[config.mk]
export PLATFORM = ihp-sg13g2
export DESIGN_NAME = gb_cpu_sequencer
export DESIGN_NICKNAME = d
export VERILOG_FILES = /design/src/rtl/gb_cpu_common_pkg.sv /design/src/rtl/gb_cpu_ime_ctrl.sv /design/src/rtl/gb_cpu_sequencer.sv
export SDC_FILE = /design/constraint.sdc
export NUM_CORES = 1
export LEC_CHECK = 0
export BUFFER_PORTS_ARGS = -buffer_cell sg13g2_buf_1
export CORE_MARGIN = 25
export CORE_UTILIZATION = 47
export CTS_CLUSTER_SIZE = 7
export DETAILED_ROUTE_END_ITERATION = 10
export HOLD_SLACK_MARGIN = 0.1
export PLACE_DENSITY = 0.92
export SLEW_MARGIN = 15
export SYNTH_ARGS = -nofsm -noshare
export SYNTH_HDL_FRONTEND = slang
export SYNTH_SLANG_ARGS = --single-unit
[constraint.sdc]
create_clock -name clk -period 1.8 [get_ports clk]
set_input_delay 0.18 -clock clk [delete_from_list [all_inputs] [get_ports clk]]
set_output_delay 0.18 -clock clk [all_outputs]
set_load 0.02 [all_outputs]
[src/rtl/gb_cpu_common_pkg.sv]
// Types and constants shared by the decoder, the sequencer and the datapath.
// A schedule is the decoder's per-instruction plan: one control word per M-cycle.
package gb_cpu_common_pkg;

  localparam int MAX_M_CYCLES = 6;
  localparam int M_CYCLE_W    = $clog2(MAX_M_CYCLES);
  localparam int CNT_W        = $clog2(MAX_M_CYCLES + 1);

  localparam logic [CNT_W-1:0] MAX_CYCLES_CNT = CNT_W'(MAX_M_CYCLES);

  typedef enum logic [1:0] {
    RUN,
    ISR,
    HALT,
    LOCK
  } seq_state_t;

  typedef struct packed {
    logic [3:0] alu_op;
    logic [3:0] reg_sel;
    logic [1:0] addr_sel;
    logic       mem_rd;
    logic       mem_wr;
    logic       pc_inc;
    logic       ir_fetch;
  } m_cycle_ctrl_t;

  localparam m_cycle_ctrl_t IDLE_CTRL = '0;

  typedef struct packed {
    logic [CNT_W-1:0]                   cycles;
    logic [CNT_W-1:0]                   cond_cycle;
    logic                               cb_next;
    logic                               halt;
    logic                               ei;
    logic                               di;
    logic                               reti;
    m_cycle_ctrl_t [MAX_M_CYCLES-1:0]   ctrl;
  } schedule_t;

  function automatic logic [CNT_W-1:0] clamp_cycles(input logic [CNT_W-1:0] cycles);
    return (cycles > MAX_CYCLES_CNT) ? MAX_CYCLES_CNT : cycles;
  endfunction

endpackage

[src/rtl/gb_cpu_ime_ctrl.sv]
// Interrupt master enable with the one-instruction EI delay.
// ime_eff is the value the interrupt check at this boundary must see.
module gb_cpu_ime_ctrl (
  input  logic clk,
  input  logic reset,
  input  logic boundary,
  input  logic di,
  input  logic ei,
  input  logic reti,
  input  logic dispatch,
  output logic ime,
  output logic ime_eff
);

  logic ime_q, ime_d, pend_q, pend_d;
  logic ime_n, pend_n;

  // NOTE: every variable gets a default at the top of always_comb, so no path can infer a latch.
  always_comb begin
    ime_n  = ime_q;
    pend_n = pend_q;
    if (boundary) begin
      if (di) begin
        ime_n  = 1'b0;
        pend_n = 1'b0;
      end
      if (reti) ime_n = 1'b1;
      if (ei) begin
        pend_n = 1'b1;
      end else if (pend_n) begin
        ime_n  = 1'b1;
        pend_n = 1'b0;
      end
    end
    ime_eff = ime_n;
    ime_d   = dispatch ? 1'b0 : ime_n;
    pend_d  = pend_n;
  end

  // NOTE: state registers use non-blocking assignments; reset is synchronous, sampled on the clock.
  always_ff @(posedge clk) begin
    if (reset) begin
      ime_q  <= 1'b0;
      pend_q <= 1'b0;
    end else begin
      ime_q  <= ime_d;
      pend_q <= pend_d;
    end
  end

  assign ime = ime_q;

endmodule

[src/rtl/gb_cpu_sequencer.sv]
// Steps the decoded schedule one M-cycle at a time and owns the instruction
// boundary: opcode fetch, CB prefix, HALT, lock-up and interrupt dispatch.
module gb_cpu_sequencer
  import gb_cpu_common_pkg::*;
(
  input  logic                 clk,
  input  logic                 reset,
  input  schedule_t            schedule,
  input  logic                 cond_met,
  input  logic                 int_pending,
  output logic [1:0]           t_cycle,
  output logic [M_CYCLE_W-1:0] m_cycle,
  output m_cycle_ctrl_t        ctrl,
  output logic                 cb_prefix,
  output logic                 isr_cmd,
  output logic                 ir_load,
  output logic                 int_ack,
  output logic                 ime,
  output logic                 halted,
  output logic                 locked
);

  seq_state_t           state_q, state_d;
  logic [1:0]           t_q, t_d;
  logic [M_CYCLE_W-1:0] m_q, m_d, last_m, cond_m;
  logic                 cb_q, cb_d, ir_load_q, ir_load_d, int_ack_q, int_ack_d;
  logic                 illegal, cond_end, is_end, step, boundary, dispatch, ime_eff;

  assign illegal  = (schedule.cycles == '0);
  assign last_m   = M_CYCLE_W'(clamp_cycles(schedule.cycles) - CNT_W'(1));
  assign cond_m   = M_CYCLE_W'(schedule.cond_cycle - CNT_W'(1));
  assign cond_end = (schedule.cond_cycle != '0) && (m_q == cond_m) && !cond_met;
  assign is_end   = illegal || (m_q == last_m) || cond_end;
  assign step     = ((state_q == RUN) || (state_q == ISR)) && (t_q == 2'd3);
  assign boundary = step && is_end && !illegal;

  gb_cpu_ime_ctrl u_ime_ctrl (
    .clk      (clk),
    .reset    (reset),
    .boundary (boundary),
    .di       (schedule.di),
    .ei       (schedule.ei),
    .reti     (schedule.reti),
    .dispatch (dispatch),
    .ime      (ime),
    .ime_eff  (ime_eff)
  );

  always_comb begin
    state_d   = state_q;
    t_d       = (state_q == LOCK) ? 2'd0 : t_q + 2'd1;
    m_d       = m_q;
    cb_d      = cb_q;
    ir_load_d = 1'b0;
    int_ack_d = 1'b0;
    dispatch  = 1'b0;
    case (state_q)
      RUN, ISR: begin
        if (t_q == 2'd3) begin
          if (!is_end) begin
            m_d = m_q + M_CYCLE_W'(1);
          end else begin
            m_d = '0;
            if (illegal) begin
              state_d = LOCK;
            end else if (schedule.cb_next) begin
              // Prefix byte: fetch the real opcode, interrupts wait for it to finish.
              cb_d      = 1'b1;
              ir_load_d = 1'b1;
              state_d   = RUN;
            end else begin
              cb_d = 1'b0;
              if (schedule.halt && !int_pending) begin
                state_d = HALT;
              end else if (ime_eff && int_pending) begin
                state_d   = ISR;
                int_ack_d = 1'b1;
                dispatch  = 1'b1;
              end else begin
                state_d   = RUN;
                ir_load_d = 1'b1;
              end
            end
          end
        end
      end
      HALT: begin
        m_d = '0;
        if (t_q == 2'd3 && int_pending) begin
          if (ime) begin
            state_d   = ISR;
            int_ack_d = 1'b1;
            dispatch  = 1'b1;
          end else begin
            state_d   = RUN;
            ir_load_d = 1'b1;
          end
        end
      end
      LOCK:    m_d = '0;
      default: state_d = RUN;
    endcase
  end

  always_ff @(posedge clk) begin
    if (reset) begin
      state_q   <= RUN;
      t_q       <= 2'd0;
      m_q       <= '0;
      cb_q      <= 1'b0;
      ir_load_q <= 1'b0;
      int_ack_q <= 1'b0;
    end else begin
      state_q   <= state_d;
      t_q       <= t_d;
      m_q       <= m_d;
      cb_q      <= cb_d;
      ir_load_q <= ir_load_d;
      int_ack_q <= int_ack_d;
    end
  end

  assign t_cycle   = t_q;
  assign m_cycle   = m_q;
  assign cb_prefix = cb_q;
  assign ir_load   = ir_load_q;
  assign int_ack   = int_ack_q;
  assign isr_cmd   = (state_q == ISR);
  assign halted    = (state_q == HALT);
  assign locked    = (state_q == LOCK);
  assign ctrl      = (state_q == HALT || state_q == LOCK ||
                      m_q >= M_CYCLE_W'(MAX_M_CYCLES)) ? IDLE_CTRL : schedule.ctrl[m_q];

endmodule

[ihp-sg13g2_excerpts/config.mk]
# From ihp-sg13g2/config.mk (excerpt)
# The design's config.mk overrides what is set with ?=.
export DONT_USE_CELLS += \
sg13g2_lgcp_1 \
sg13g2_sighold \
sg13g2_slgcp_1 \
sg13g2_dfrbp_2
export IO_PLACER_V ?= Metal2
export IO_PLACER_H ?= Metal3
export CORE_MARGIN ?= 17.5
export PLACE_DENSITY ?= 0.65
export MIN_ROUTING_LAYER    ?= Metal2
export MAX_ROUTING_LAYER    ?= Metal5
[ihp-sg13g2_excerpts/tech.lef]
# From ihp-sg13g2/lef/sg13g2_tech.lef (excerpt)
LAYER Metal1
  TYPE ROUTING ;
  DIRECTION HORIZONTAL ;
  PITCH 0.42 ;
  WIDTH 0.16 ;
END Metal1
LAYER Metal2
  TYPE ROUTING ;
  DIRECTION VERTICAL ;
  PITCH 0.48 ;
  WIDTH 0.20 ;
END Metal2
LAYER Metal3
  TYPE ROUTING ;
  DIRECTION HORIZONTAL ;
  PITCH 0.42 ;
  WIDTH 0.20 ;
END Metal3
LAYER Metal4
  TYPE ROUTING ;
  DIRECTION VERTICAL ;
  PITCH 0.48 ;
  WIDTH 0.20 ;
END Metal4
LAYER Metal5
  TYPE ROUTING ;
  DIRECTION HORIZONTAL ;
  PITCH 0.42 ;
  WIDTH 0.20 ;
END Metal5
# From ihp-sg13g2/lef/sg13g2_stdcell.lef (excerpt)
SITE CoreSite
  CLASS CORE ;
  SIZE 0.48 BY 3.78 ;
END CoreSite
[ihp-sg13g2_excerpts/setRC.tcl]
# From ihp-sg13g2/setRC.tcl (excerpt)
# kohm/um and pF/um, for estimates until the routed wires are extracted.
set_layer_rc -layer Metal2 -resistance 2.53519E-03 -capacitance 1.69121E-04
set_layer_rc -layer Metal3 -resistance 1.54329E-03 -capacitance 1.82832E-04
set_layer_rc -layer Metal4 -resistance 6.31424E-04 -capacitance 1.66454E-04
set_layer_rc -layer Metal5 -resistance 6.84051E-04 -capacitance 8.57431E-05
set_wire_rc -signal -resistance 2.07259E-03 -capacitance 1.73072E-04
set_wire_rc -clock -resistance 2.48603E-03 -capacitance 1.44812E-04
[ihp-sg13g2_excerpts/cells.lib]
/* Excerpt of the cell library that the flow read, with its values unchanged. It holds, for a
   selection of cell families, the type with the most instances after synthesis of the first run.
   Some cells of the worst setup path after layout of the first run are included. Delay tables are
   given for some arcs of that path. Where several tables fit an arc's edges, the slowest sets its
   delay; tables that set no delay on this path are left out. Further tables are examples, with
   their first few index points only. Other cells, attributes and tables are omitted. */
/* ihp-sg13g2/lib/sg13g2_stdcell_typ_1p20V_25C.lib */
library (sg13g2_stdcell_typ_1p20V_25C) {
  delay_model : table_lookup;
  capacitive_load_unit (1,pf);
  leakage_power_unit : "1pW";
  time_unit : "1ns";
  voltage_unit : "1V";
  nom_temperature : 25;
  nom_voltage : 1.2;
  operating_conditions (sg13g2_stdcell_typ_1p20V_25C) {
    process : 1;
    temperature : 25;
    voltage : 1.2;
  }
  power_lut_template (POWER_7x7ds1) {
    variable_1 : input_transition_time;
    variable_2 : total_output_net_capacitance;
  }
  lu_table_template (TIMING_DELAY_7x7ds1) {
    variable_1 : input_net_transition;
    variable_2 : total_output_net_capacitance;
  }
  cell (sg13g2_a22oi_1) {
    area : 10.8486;
    cell_leakage_power : 138.865;
    pin (Y) {
      direction : "output";
      function : "!((A1*A2)+(B1*B2))";
      timing () {
        related_pin : "A2";
        timing_sense : negative_unate;
        timing_type : combinational;
        when : "(A1 * B1)";
        cell_rise (TIMING_DELAY_7x7ds1) {
          index_1 ("0.0186, 0.0966, 0.174, 0.3294, 0.6408, 1.263, 2.5074");
          index_2 ("0.001, 0.0234, 0.039, 0.0648, 0.108, 0.18, 0.3");
          values ( \
            "0.0613914, 0.19217, 0.281642, 0.430346, 0.678371, 1.09188, 1.78201", \
            "0.0914372, 0.225951, 0.315976, 0.46448, 0.713476, 1.12657, 1.81727", \
            "0.110246, 0.254308, 0.345001, 0.493732, 0.742196, 1.15669, 1.84546", \
            "0.135567, 0.304329, 0.400462, 0.552075, 0.801306, 1.21529, 1.90483", \
            "0.166234, 0.383976, 0.495571, 0.660718, 0.918833, 1.33579, 2.02576", \
            "0.19977, 0.497113, 0.636707, 0.833165, 1.12242, 1.56313, 2.26241", \
            "0.24372, 0.647254, 0.836079, 1.09066, 1.4424, 1.95054, 2.70573" \
          );
        }
      }
    }
    pin (A1) {
      direction : "input";
      capacitance : 0.00310361;
    }
    pin (A2) {
      direction : "input";
      capacitance : 0.00309569;
    }
    pin (B1) {
      direction : "input";
      capacitance : 0.00303787;
    }
    pin (B2) {
      direction : "input";
      capacitance : 0.00301539;
    }
  }
  cell (sg13g2_buf_1) {
    area : 7.2576;
    pin (X) {
      direction : "output";
      function : "A";
      timing () {
        related_pin : "A";
        timing_sense : positive_unate;
        timing_type : combinational;
        cell_rise (TIMING_DELAY_7x7ds1) {
          index_1 ("0.0186, 0.0966, 0.174, 0.3294, 0.6408, 1.263, 2.5074");
          index_2 ("0.001, 0.0234, 0.039, 0.0648, 0.108, 0.18, 0.3");
          values ( \
            "0.0497009, 0.115315, 0.158891, 0.230819, 0.350969, 0.551218, 0.884669", \
            "0.0829743, 0.149228, 0.192875, 0.26469, 0.385024, 0.585176, 0.91895", \
            "0.103788, 0.170779, 0.214343, 0.286279, 0.406452, 0.606907, 0.940268", \
            "0.132908, 0.202704, 0.246186, 0.317797, 0.437829, 0.63809, 0.971759", \
            "0.172056, 0.249008, 0.292117, 0.363637, 0.483223, 0.683356, 1.01661", \
            "0.224761, 0.315172, 0.358203, 0.429152, 0.5489, 0.747993, 1.08054", \
            "0.295565, 0.406667, 0.45348, 0.525325, 0.64542, 0.845755, 1.1786" \
          );
        }
      }
    }
    pin (A) {
      direction : "input";
      capacitance : 0.00226339;
    }
  }
  cell (sg13g2_mux4_1) {
    area : 38.1024;
    cell_leakage_power : 464.975;
    pin (X) {
      direction : "output";
      function : "(A0*(!S0*!S1))+(A1*(S0*!S1))+(A2*(!S0*S1))+(A3*(S0*S1))";
      internal_power () {
        related_pin : "S1";
        rise_power (POWER_7x7ds1) {
          index_1 ("0.0186, 0.0966");
          index_2 ("0.001, 0.0234");
          values ( \
            "0.00743647, 0.00773567", \
            "0.00772987, 0.00809227" \
          );
        }
      }
    }
    pin (A0) {
      direction : "input";
      capacitance : 0.0027824;
    }
    pin (A1) {
      direction : "input";
      capacitance : 0.00275974;
    }
    pin (A2) {
      direction : "input";
      capacitance : 0.00278105;
    }
    pin (A3) {
      direction : "input";
      capacitance : 0.00284281;
    }
    pin (S0) {
      direction : "input";
      capacitance : 0.00824878;
    }
    pin (S1) {
      direction : "input";
      capacitance : 0.00501805;
    }
  }
  cell (sg13g2_nor2_1) {
    area : 7.2576;
    cell_leakage_power : 82.9235;
    pin (Y) {
      direction : "output";
      function : "!(A+B)";
      timing () {
        related_pin : "B";
        timing_sense : negative_unate;
        timing_type : combinational;
        cell_fall (TIMING_DELAY_7x7ds1) {
          index_1 ("0.0186, 0.0966, 0.174, 0.3294, 0.6408, 1.263, 2.5074");
          index_2 ("0.001, 0.0234, 0.039, 0.0648, 0.108, 0.18, 0.3");
          values ( \
            "0.0219387, 0.0737406, 0.108211, 0.165142, 0.260506, 0.419373, 0.68405", \
            "0.0431965, 0.119781, 0.157191, 0.215366, 0.310773, 0.469518, 0.734276", \
            "0.0545436, 0.154157, 0.198188, 0.261703, 0.359724, 0.518755, 0.783124", \
            "0.0688692, 0.205559, 0.262306, 0.339533, 0.449556, 0.615191, 0.880689", \
            "0.0873237, 0.280785, 0.358076, 0.459941, 0.597672, 0.790102, 1.0737", \
            "0.10902, 0.384406, 0.495475, 0.63532, 0.822689, 1.06863, 1.40788", \
            "0.131103, 0.515321, 0.67762, 0.882984, 1.14255, 1.48329, 1.92656" \
          );
        }
      }
    }
    pin (A) {
      direction : "input";
      capacitance : 0.00304068;
    }
    pin (B) {
      direction : "input";
      capacitance : 0.00291906;
    }
  }
}
Word-level counts from Yosys, hierarchy flattened. Index checks and enable logic that the tools add are counted.

Logic and storage cells: 94. Memories kept: 0. Bits in writable memories: 0. Memory bits (read-only): 0. Output and inout bits: 26. Flip-flop bits (word level): 12. Bits in latches: 0.

$mul: 0. Div/mod/pow operators: 0. Multiplexer cells: 43. Reductions and logical operators: 26. Shifts and indexed selects: 0. Bitwise gates (word level): 1. $lt $le $gt $ge: 3. Eq/ne operators: 9. Add/sub/neg operators: 4.

Operators by type and width (number): $bmux 14 s3 (1); $mux 14 (2); $mux 1 (27); $mux 2 (6); $mux 3 (3); $logic_and 1x1->1 (8); $reduce_and 4->1 (2); $reduce_or 2->1 (4); $eq 2x2->1 const B (3); $eq 3x3->1 (2); $pmux 3 s2 (1); $sub 3x1->3 const B (2); $logic_or 1x1->1 (5); $lt 3x4->1 const B (1); $ne 2x2->1 const B (2); $pmux 1 s2 (2); $pmux 2 s2 (1); $add 3x1->3 const B (1); $ge 3x3->1 const B (1); $gt 3x3->1 const B (1); $logic_not 1->1 (3); $logic_not 3->1 (1); $reduce_bool 3->1 (1); $add 2x1->2 const B (1); 5 further kinds (5).

Logic depth before layout (Yosys ltp). Gate-level depths: netlist of the first run.

Word-level depth: 21. Depth in mapped cells: 7. Mapped depth without buffers: 6.

Hierarchy. From an unflattened synthesis of the first run, not the netlist that was laid out.

Cells, all modules: 179. Area total of the unflattened synthesis: 2668.4 sq um.

Modules (own cells, without submodules): gb_cpu_sequencer (times used 1, area an instance 2468.8 sq um, cells each 165); gb_cpu_ime_ctrl (times used 1, area an instance 199.6 sq um, cells each 14).

Worst setup path after synthesis of the first run. OpenSTA, ideal clock, no wires.

Path type: flip-flop to flip-flop. From: register m_q[0], in the netlist m_cycle[0]. To: register int_ack_q, in the netlist int_ack. Cell stages (with the launch flop): 8. Arrival time: 1147 ps. Setup time: 131 ps. Data required time: 1669 ps. Slack: 522 ps. Period minus slack after synthesis: 1278 ps. Cell sequence: dfrbpq_1 -> buf_8 -> nor2b_2 -> nand4_1 -> a221oi_1 -> nor3_2 -> or4_1 -> o21ai_1.

Word-level cells in the longest chain between the ends: 15.

Ends and longest elaborated chain: from (decl) (RTL line gb_cpu_sequencer.sv:25) `logic [M_CYCLE_W-1:0] m_q, m_d, last_m, cond_m;`; from (signal assigned) (RTL line gb_cpu_sequencer.sv:116) `m_q <= m_d;`; $eq 3x3->1 (RTL line gb_cpu_sequencer.sv:32) `assign cond_end = (schedule.cond_cycle != '0) && (m_q == cond_m) && !cond_met;`; $logic_and 1x1->1 (2 in a row) (RTL line gb_cpu_sequencer.sv:32); $logic_or 1x1->1 * (RTL line gb_cpu_sequencer.sv:33) `assign is_end = illegal || (m_q == last_m) || cond_end;`; $logic_and 1x1->1 (2 in a row) (RTL line gb_cpu_sequencer.sv:35) `assign boundary = step && is_end && !illegal;`; $mux 1 (RTL line gb_cpu_ime_ctrl.sv:22) `if (boundary) begin`; $logic_and 1x1->1 (RTL line gb_cpu_sequencer.sv:75) `end else if (ime_eff && int_pending) begin`; $mux 1 (RTL line gb_cpu_sequencer.sv:75); $mux 1 (RTL line gb_cpu_sequencer.sv:73) `if (schedule.halt && !int_pending) begin`; $mux 1 (RTL line gb_cpu_sequencer.sv:66) `end else if (schedule.cb_next) begin`; $mux 1 (RTL line gb_cpu_sequencer.sv:64) `if (illegal) begin`; $mux 1 * (RTL line gb_cpu_sequencer.sv:60) `if (!is_end) begin`; $mux 1 * (RTL line gb_cpu_sequencer.sv:59) `if (t_q == 2'd3) begin`; $pmux 1 s2 * (RTL line gb_cpu_sequencer.sv:57) `case (state_q)`; to (signal assigned) (RTL line gb_cpu_sequencer.sv:119) `int_ack_q <= int_ack_d;`; to (decl) (RTL line gb_cpu_sequencer.sv:26) `logic cb_q, cb_d, ir_load_q, ir_load_d, int_ack_q, int_ack_d;`.

Every way passes the cells marked *; elsewhere a longest branch is shown, timed or not. A chain may end at the register's enable or synchronous reset.

Use of the excerpt's cells after synthesis of the first run.
Instances and area: nor2_1 (number 27, total area 196.0 sq um); a22oi_1 (number 16, total area 173.6 sq um); mux4_1 (number 14, total area 533.4 sq um); buf_1 (number 7, total area 50.8 sq um); other types (27) (number 111, total area 1696.5 sq um); total (number 175, total area 2650.2 sq um).

Slew, load and delay along the final worst setup path of the first run. With extracted wires. A load is pins plus wire; the timer also models wire resistance, so a delay can differ from the table's value at that load.

Path type: flip-flop to output port. Clock arrival at the launching flip-flop: 0.1733 ns.

Arc by arc: dfrbpq_1 (timing arc CLK->Q, edge in and out rise->rise, wire delay to the input 0.0000 ns, input slew 0.0470 ns, fanout 3, output load 0.0105 pF, arc delay 0.1977 ns, output arrival 0.3710 ns); buf_1 (timing arc A->X, edge in and out rise->rise, wire delay to the input 0.0001 ns, input slew 0.0519 ns, fanout 7, output load 0.0487 pF, arc delay 0.1999 ns, output arrival 0.5710 ns); buf_1 (timing arc A->X, edge in and out rise->rise, wire delay to the input 0.0006 ns, input slew 0.2029 ns, fanout 5, output load 0.0495 pF, arc delay 0.2491 ns, output arrival 0.8208 ns); mux4_1 (timing arc S0->X, edge in and out rise->fall, wire delay to the input 0.0005 ns, input slew 0.2066 ns, fanout 1, output load 0.0056 pF, arc delay 0.2841 ns, output arrival 1.1054 ns); a22oi_1 (timing arc A2->Y, edge in and out fall->rise, wire delay to the input 0.0001 ns, input slew 0.0476 ns, fanout 1, output load 0.0038 pF, arc delay 0.0892 ns, output arrival 1.1947 ns); nor2_1 (timing arc B->Y, edge in and out rise->fall, wire delay to the input 0.0000 ns, input slew 0.0747 ns, fanout 1, output load 0.0056 pF, arc delay 0.0517 ns, output arrival 1.2464 ns); buf_1 (timing arc A->X, edge in and out fall->fall, wire delay to the input 0.0001 ns, input slew 0.0506 ns, fanout 1, output load 0.0257 pF, arc delay 0.1267 ns, output arrival 1.3732 ns).

Arrival time: 1.3736 ns. Data required time: 1.6200 ns. Slack: 0.2464 ns.

==> results by group, run 1 <==
Route
  – Metal2 Wirelength: approximately 5900 microns
  – TritonRoute pass-1 iters: 4
  – Via density: between 5 and 6
  – Antenna-violating nets left: 0
  – WL/cell: ~30 microns
  – DRC viols: 0
  – Metal3 WL: between 3000 and 4000 microns
  – Via Count: about 1,900
  – Metal4 WL post-DR: 483 microns
  – Starting DRT DRC Count: 170
  – Final WL: roughly 9700 microns

Die
  – Row count: 19
  – Die Y: approximately 130 microns
  – # Taps: 0
  – Die ar.: roughly 16,000 sq um
  – Die W: between 100 and 150 microns
  – Top Ports: approximately 130
  – Starting Density: ~50%
  – Core box area: around 5300 sq um

Yosys
  – YS warnings: 1
  – Mapped cell area: 2650 sq um
  – Synthesized flop and latch total: 12
  – XOR/XNOR Fraction of Synth Area: ~1.1%
  – Mean Syn Cell Area: 15.1 sq um
  – Commonest cells in the netlist: nor2_1 (27), a22oi_1 (16), mux2_1 (14), mux4_1 (14), dfrbpq_1 (12)
  – Synthesized instance count: 175
  – Simple-gate share of the synthesized area: approximately a quarter
  – Largest area contributor in the netlist: dfrbpq_1
  – Compound-Gate Fraction of Synth Area: 15.2%
  – Largest family of logic cells by synthesized area: multiplexers
  – Most used flip-flop cell after synthesis: dfrbpq_1
  – Post-synthesis mux area share: 29.7%
  – Seq/Total Area, Yosys: approximately 22%
  – Synth area leaders: dfrbpq_1 (22%), mux4_1 (20%), mux2_1 (9.6%)
  – Most common cell in the netlist: nor2_1
  – Yosys cell types: 31
  – Top-area cell type share of the netlist area: about 22%

Clocking
  – Clock Sinks: 12
  – Hold buffer count at cts: 0
  – Post-cts gate resize count: 0
  – Clock transition at the registers of the reported paths: 0.05 ns
  – Latest clock arrival within the worst-skew pair: about 0.17 ns
  – CTS buffer count: 3
  – Root Driver: buf_4
  – H-tree levels: 1
  – TritonCTS clock tree: done
  – CTS Buffer Depth: 2
  – Post CTS Setup Buffer Count: 0

Finish
  – Final #Nets: 423
  – Syn-to-layout area delta: 39.8%
  – Layout Cells excl Fill: 322
  – Final Cell Area: between 3000 and 4000 sq um
  – Number of fill cells in the layout: about 310
  – Share of layout cells above drive strength 1: 2.48%
  – Fin util: 69.3%
  – Diodes inserted: 0

Place
  – Post-placement cell count: 319
  – # port buffers: 124
  – Dpl cell area: around 3700 sq um
  – Placer Congestion: roughly 0.59
  – DP HPWL: roughly 8800 microns

Global route
  – Initial antenna violation count: 0
  – GR Util All Layers: 8.19%
  – Grt total ovfl: 0
  – Largest net degree at the start of global routing: 9
  – Global-route wire length before repair: ~14,000 microns
  – Vias in the first global route: around 1,800

Worst setup path
  – WS Path Type: reg -> out
  – Critical Path RT: ~1.6 ns
  – CP startpoint kind: flip-flop
  – WP data arrival: roughly 1.4 ns
  – Crit Path Max Fanout: 7
  – Crit. End Element: output port

Timing
  – Period utilization: a little under nine tenths
  – Clock skew: 0.00289 ns
  – RSZ-0062 raised after global routing: no
  – Max-slew violation count: 0
  – Setup-failing EPs final: 0
  – Setup TNS: 0 ns
  – Max-fanout violation count: 0
  – Relative slew margins: 88.8%
  – Final Hold Vio Count: 0
  – Fmax: approximately 640 MHz
  – Actual slew at the worst max-slew pin: about 0.28 ns
  – Min cycle time layout: approximately 1.6 ns

Pwr
  – Combinational group share of total power: between 30% and 40%
  – Leakage: around 0.11 uW
  – Pwr/cell area: about 190 nW/um^2
  – Net Sw Power: around 180 uW
  – Int Power: around 540 uW
  – Max VDD drop: roughly 0.00084 V
  – Sequential power share: around half
  – Clock share of power: 16.7%
  – Switching Share: between 20 and 25%

Flow run
  – MaxCap Viol Count: 0

Status
  – Run status: finished clean

Hold path
  – Worst hold path type: in -> reg
-- kinds of logic after synthesis --
logic type / after synthesis
multiplexers: 28
buffers and inverters: 16
other: 1
AO/OA/AOI/OAI: 39
flip-flops: 12
AND/OR/NAND/NOR: 77
XOR/XNOR: 2
-- flip-flops by register name, indices dropped and copies added (netlist names) --
register / cells
m_cycle: 3
state_q: 2
t_cycle: 2
cb_prefix: 1
int_ack: 1
ir_load: 1
u_ime_ctrl.ime: 1
u_ime_ctrl.pend_q: 1
-- through the flow --
step           power, uW  hold slack, ns  setup WS [ns]
6_report             719           0.195          0.246
5_1_grt              750           0.227          0.165
4_1_cts              719           0.201          0.253
3_5_place_dp         603           0.306          0.392
3_3_place_gp         594           0.301          0.462
2_1_floorplan        509           0.233          0.522
-- power by group through the flow --
| stage | Combinational (uW) | Clock (uW) | Sequential, uW |
|---|---|---|---|
| finish | 227 | 120 | 372 |
| global route | 245 | 132 | 373 |
| CTS | 227 | 120 | 372 |
| detailed placement | 226 | 0 | 377 |
| global placement | 217 | 0 | 377 |
| floorplan | 129 | 0 | 379 |
-- worst paths after layout --
path	from	end	slack, ns	depth (start not counted)
max reg2reg	m_cycle[2]	int_ack	0.38	7
min	schedule[86]	u_ime_ctrl.pend_q	0.19	3
min reg2reg	t_cycle[0]	t_cycle[0]	0.31	1
max	m_cycle[0]	ctrl[6]	0.25	6
-- metal layers --
metal | up-vias | part of all wire, % | global-route usage [%]
Metal1 | 965 | - | -
Metal2 | 850 | 61 | 25.4
Metal3 | 64 | 34 | 9.36
Metal4 | 0 | 5.0 | 0
Metal5 | - | 0 | 0
-- worst max-delay path, cell delays in order, from the launching register on --
cell and delay [ns]:
dfrbpq_1 0.20, buf_1 0.20, buf_1 0.25, mux4_1 0.28
a22oi_1 0.09, nor2_1 0.05, buf_1 0.13
-- placed cells by master (no fill, tap or decap), types with 2 or more instances in the layout --
cell      netlist  final
a21o_1          3      3
a21oi_1         7      7
a221oi_1        2      2
a22oi_1        16     16
and2_1          2      2
buf_1           7    143
buf_4           0      3
dfrbpq_1       12     12
inv_1           5      5
mux2_1         14     14
mux4_1         14     14
nand2_1         6      6
nand2b_1        7      7
nand3_1         5      5
nand4_1         3      3
nor2_1         27     27
nor2b_1         8      8
nor3_1          6      6
o21ai_1        11     11
or2_1           4      4
or3_1           2      2
tiehi           1     12
xnor2_1         2      2
-- layout make-up --
type,instances,area [sq um],share of cell area (%)
flip-flops and latches,12,588,15.9
inverters,5,27.2,0.735
clock buffers,3,43.5,1.18
multi-input cells,146,1910,51.6
repair buffers,144,1050,28.3
tie cells,12,87.1,2.35
(Power assumes the default switching activity.)
==> run 2: changes to the inputs <==
- CORE_MARGIN: 25 -> default
- CORE_UTILIZATION: 47 -> 30
- PLACE_DENSITY: 0.92 -> 0.64
==> results by group, run 2 (synthesis results as in run 1) <==
Clocking
  – CTS buffer count: 3 (unchanged)
  – Root Driver: buf_4
  – CTS Buffer Depth: 2 (unchanged)
  – Post CTS Setup Buffer Count: 0 (unchanged)
  – Clock Sinks: 12 (unchanged)
  – Hold buffer count at cts: 0 (unchanged)
  – Latest clock arrival within the worst-skew pair: 0.17 ns (about the same)
  – Post-cts gate resize count: 0 (unchanged)
  – H-tree levels: 1 (unchanged)
  – TritonCTS clock tree: done
  – Clock transition at the registers of the reported paths: 0.04 ns (about the same)

Die
  – Core box area: 8490 sq um (+59%)
  – # Taps: 0 (unchanged)
  – Top Ports: 125 (unchanged)
  – Die W: 129 microns (+3.1%)
  – Starting Density: 31.2% (-18 points)
  – Die Y: 129 microns (+3.1%)
  – Row count: 24 (+5)
  – Die ar.: 16,600 sq um (+6.3%)

Pwr
  – Leakage: 0.305 uW (+170%)
  – Pwr/cell area: 192 nW/um^2 (-1.1%)
  – Max VDD drop: 0.00100 V (+19%)

Worst setup path
  – CP startpoint kind: flip-flop
  – WS Path Type: reg -> out
  – Critical Path RT: 1.62 ns (about the same)
  – Crit. End Element: output port
  – WP data arrival: 1.42 ns (+0.05 ns)
  – Crit Path Max Fanout: 7 (unchanged)

Timing
  – Max-fanout violation count: 0 (unchanged)
  – RSZ-0062 raised after global routing: no
  – Min cycle time layout: 1.60 ns (+0.0482 ns)
  – Period utilization: 89.0% (+2.7 points)
  – Final Hold Vio Count: 0 (unchanged)
  – Actual slew at the worst max-slew pin: 0.317 ns (+0.0360 ns)
  – Worst setup margin: 0.198 ns (-0.0482 ns)
  – Fmax: 624 MHz (-3.0%)
  – Max-slew violation count: 0 (unchanged)
  – Setup TNS: 0 ns (unchanged)
  – Clock skew: 0.000180 ns (-0.00271 ns)
  – Relative slew margins: 87.4% (-1.4 points)
  – Setup-failing EPs final: 0 (unchanged)

Finish
  – Number of fill cells in the layout: 579 (+89%)
  – Most common cell after layout, fill and taps aside: buf_1
  – Fin util: 43.5% (-26 points)
  – Max reg flops: 3 (unchanged)
  – Commonest non-fill, non-tap cells in the layout: buf_1 (142), nor2_1 (27), a22oi_1 (16)
  – Final #Nets: 422 (-0.24%)
  – Final Cell Area: 3700 sq um (-0.20%)
  – Diodes inserted: 0 (unchanged)
  – Share of layout cells above drive strength 1: 2.49% (+0.0077 points)
  – Syn-to-layout area delta: 39.5%

Route
  – Final WL: 8690 microns (-11%)
  – Via density: 5.64 (-3.4%)
  – Starting DRT DRC Count: 64 (-62%)
  – Metal3 WL: 3030 microns (-8.1%)
  – Antenna-violating nets left: 0 (unchanged)
  – DRC viols: 0 (unchanged)
  – Metal4 WL post-DR: 111 microns (-77%)
  – WL/cell: 27.1 microns (-10%)
  – Via Count: 1,809 (-3.7%)
  – TritonRoute pass-1 iters: 4 (unchanged)
  – Metal2 Wirelength: 5550 microns (-6.5%)

Global route
  – Grt total ovfl: 0 (unchanged)
  – Vias in the first global route: 1,841 (+1.1%)
  – Largest net degree at the start of global routing: 9 (unchanged)
  – GR Util All Layers: 6.99% (-1.2 points)
  – Initial antenna violation count: 0 (unchanged)
  – Global-route wire length before repair: 12,800 microns (-8.0%)

Hold path
  – Worst hold path type: in -> reg

Place
  – Dpl cell area: 3650 sq um (-0.20%)
  – Placer Congestion: 0.547 (-7.2%)
  – DP Worst Slack: 0.358 ns (-0.0342 ns)
  – # port buffers: 124 (unchanged)
  – DP HPWL: 7820 microns (-11%)

Flow run
  – MaxCap Viol Count: 0 (unchanged)

Status
  – Run status: finished clean
-- run 2: changes by cell type in the layout (fill, tap and decap cells not counted) --
cell   previous run  this run
buf_1           143       142
-- run 2: per-layer routing --
metal | track usage [%] | up-vias | share of wire [%]
Metal2 | 20.3 | 821 | 64
Metal5 | 0 | - | 0
Metal3 | 9.06 | 28 | 35
Metal4 | 0 | 0 | 1.3
Metal1 | - | 960 | -
-- run 2: path summary, 6_finish.rpt --
path                       end  slack, ns          from  depth (start not counted)
min          u_ime_ctrl.pend_q       0.20  schedule[86]                          3
max                    ctrl[6]       0.20    m_cycle[0]                          6
max reg2reg         state_q[0]       0.36    m_cycle[1]                          7
min reg2reg         t_cycle[0]       0.32    t_cycle[0]                          1
-- run 2: through the flow --
step | std cells | hold slack [ns] | total power, uW
6_report | 321 | 0.202 | 710
5_1_grt | 321 | 0.222 | 743
4_1_cts | 321 | 0.199 | 716
3_5_place_dp | 318 | 0.308 | 598
3_3_place_gp | 318 | 0.303 | 595
2_1_floorplan | 186 | 0.233 | 509
-- run 2: final cells by class --
| class | count | area, sq um | share of cell area, % |
|---|---|---|---|
| Clock buffer | 3 | 43.5 | 1.18 |
| Inverter | 5 | 27.2 | 0.736 |
| Multi-Input combinational cell | 146 | 1910 | 51.7 |
| Sequential cell | 12 | 588 | 15.9 |
| Tie cell | 12 | 87.1 | 2.36 |
| Timing Repair Buffer | 143 | 1040 | 28.1 |
-- run 2: worst max-delay path, stage by stage (launching register included) --
cell and delay, ns:
dfrbpq_1 0.26, buf_1 0.16, buf_1 0.25, mux4_1 0.30
a22oi_1 0.10, nor2_1 0.05, buf_1 0.13
-- run 2: where the power goes --
part / switching [uW] / total [uW] / internal (uW)
logic: 105 / 219 / 114
clock network: 55.6 / 117 / 61.3
registers: 5.06 / 373 / 368
total: 166 / 710 / 543
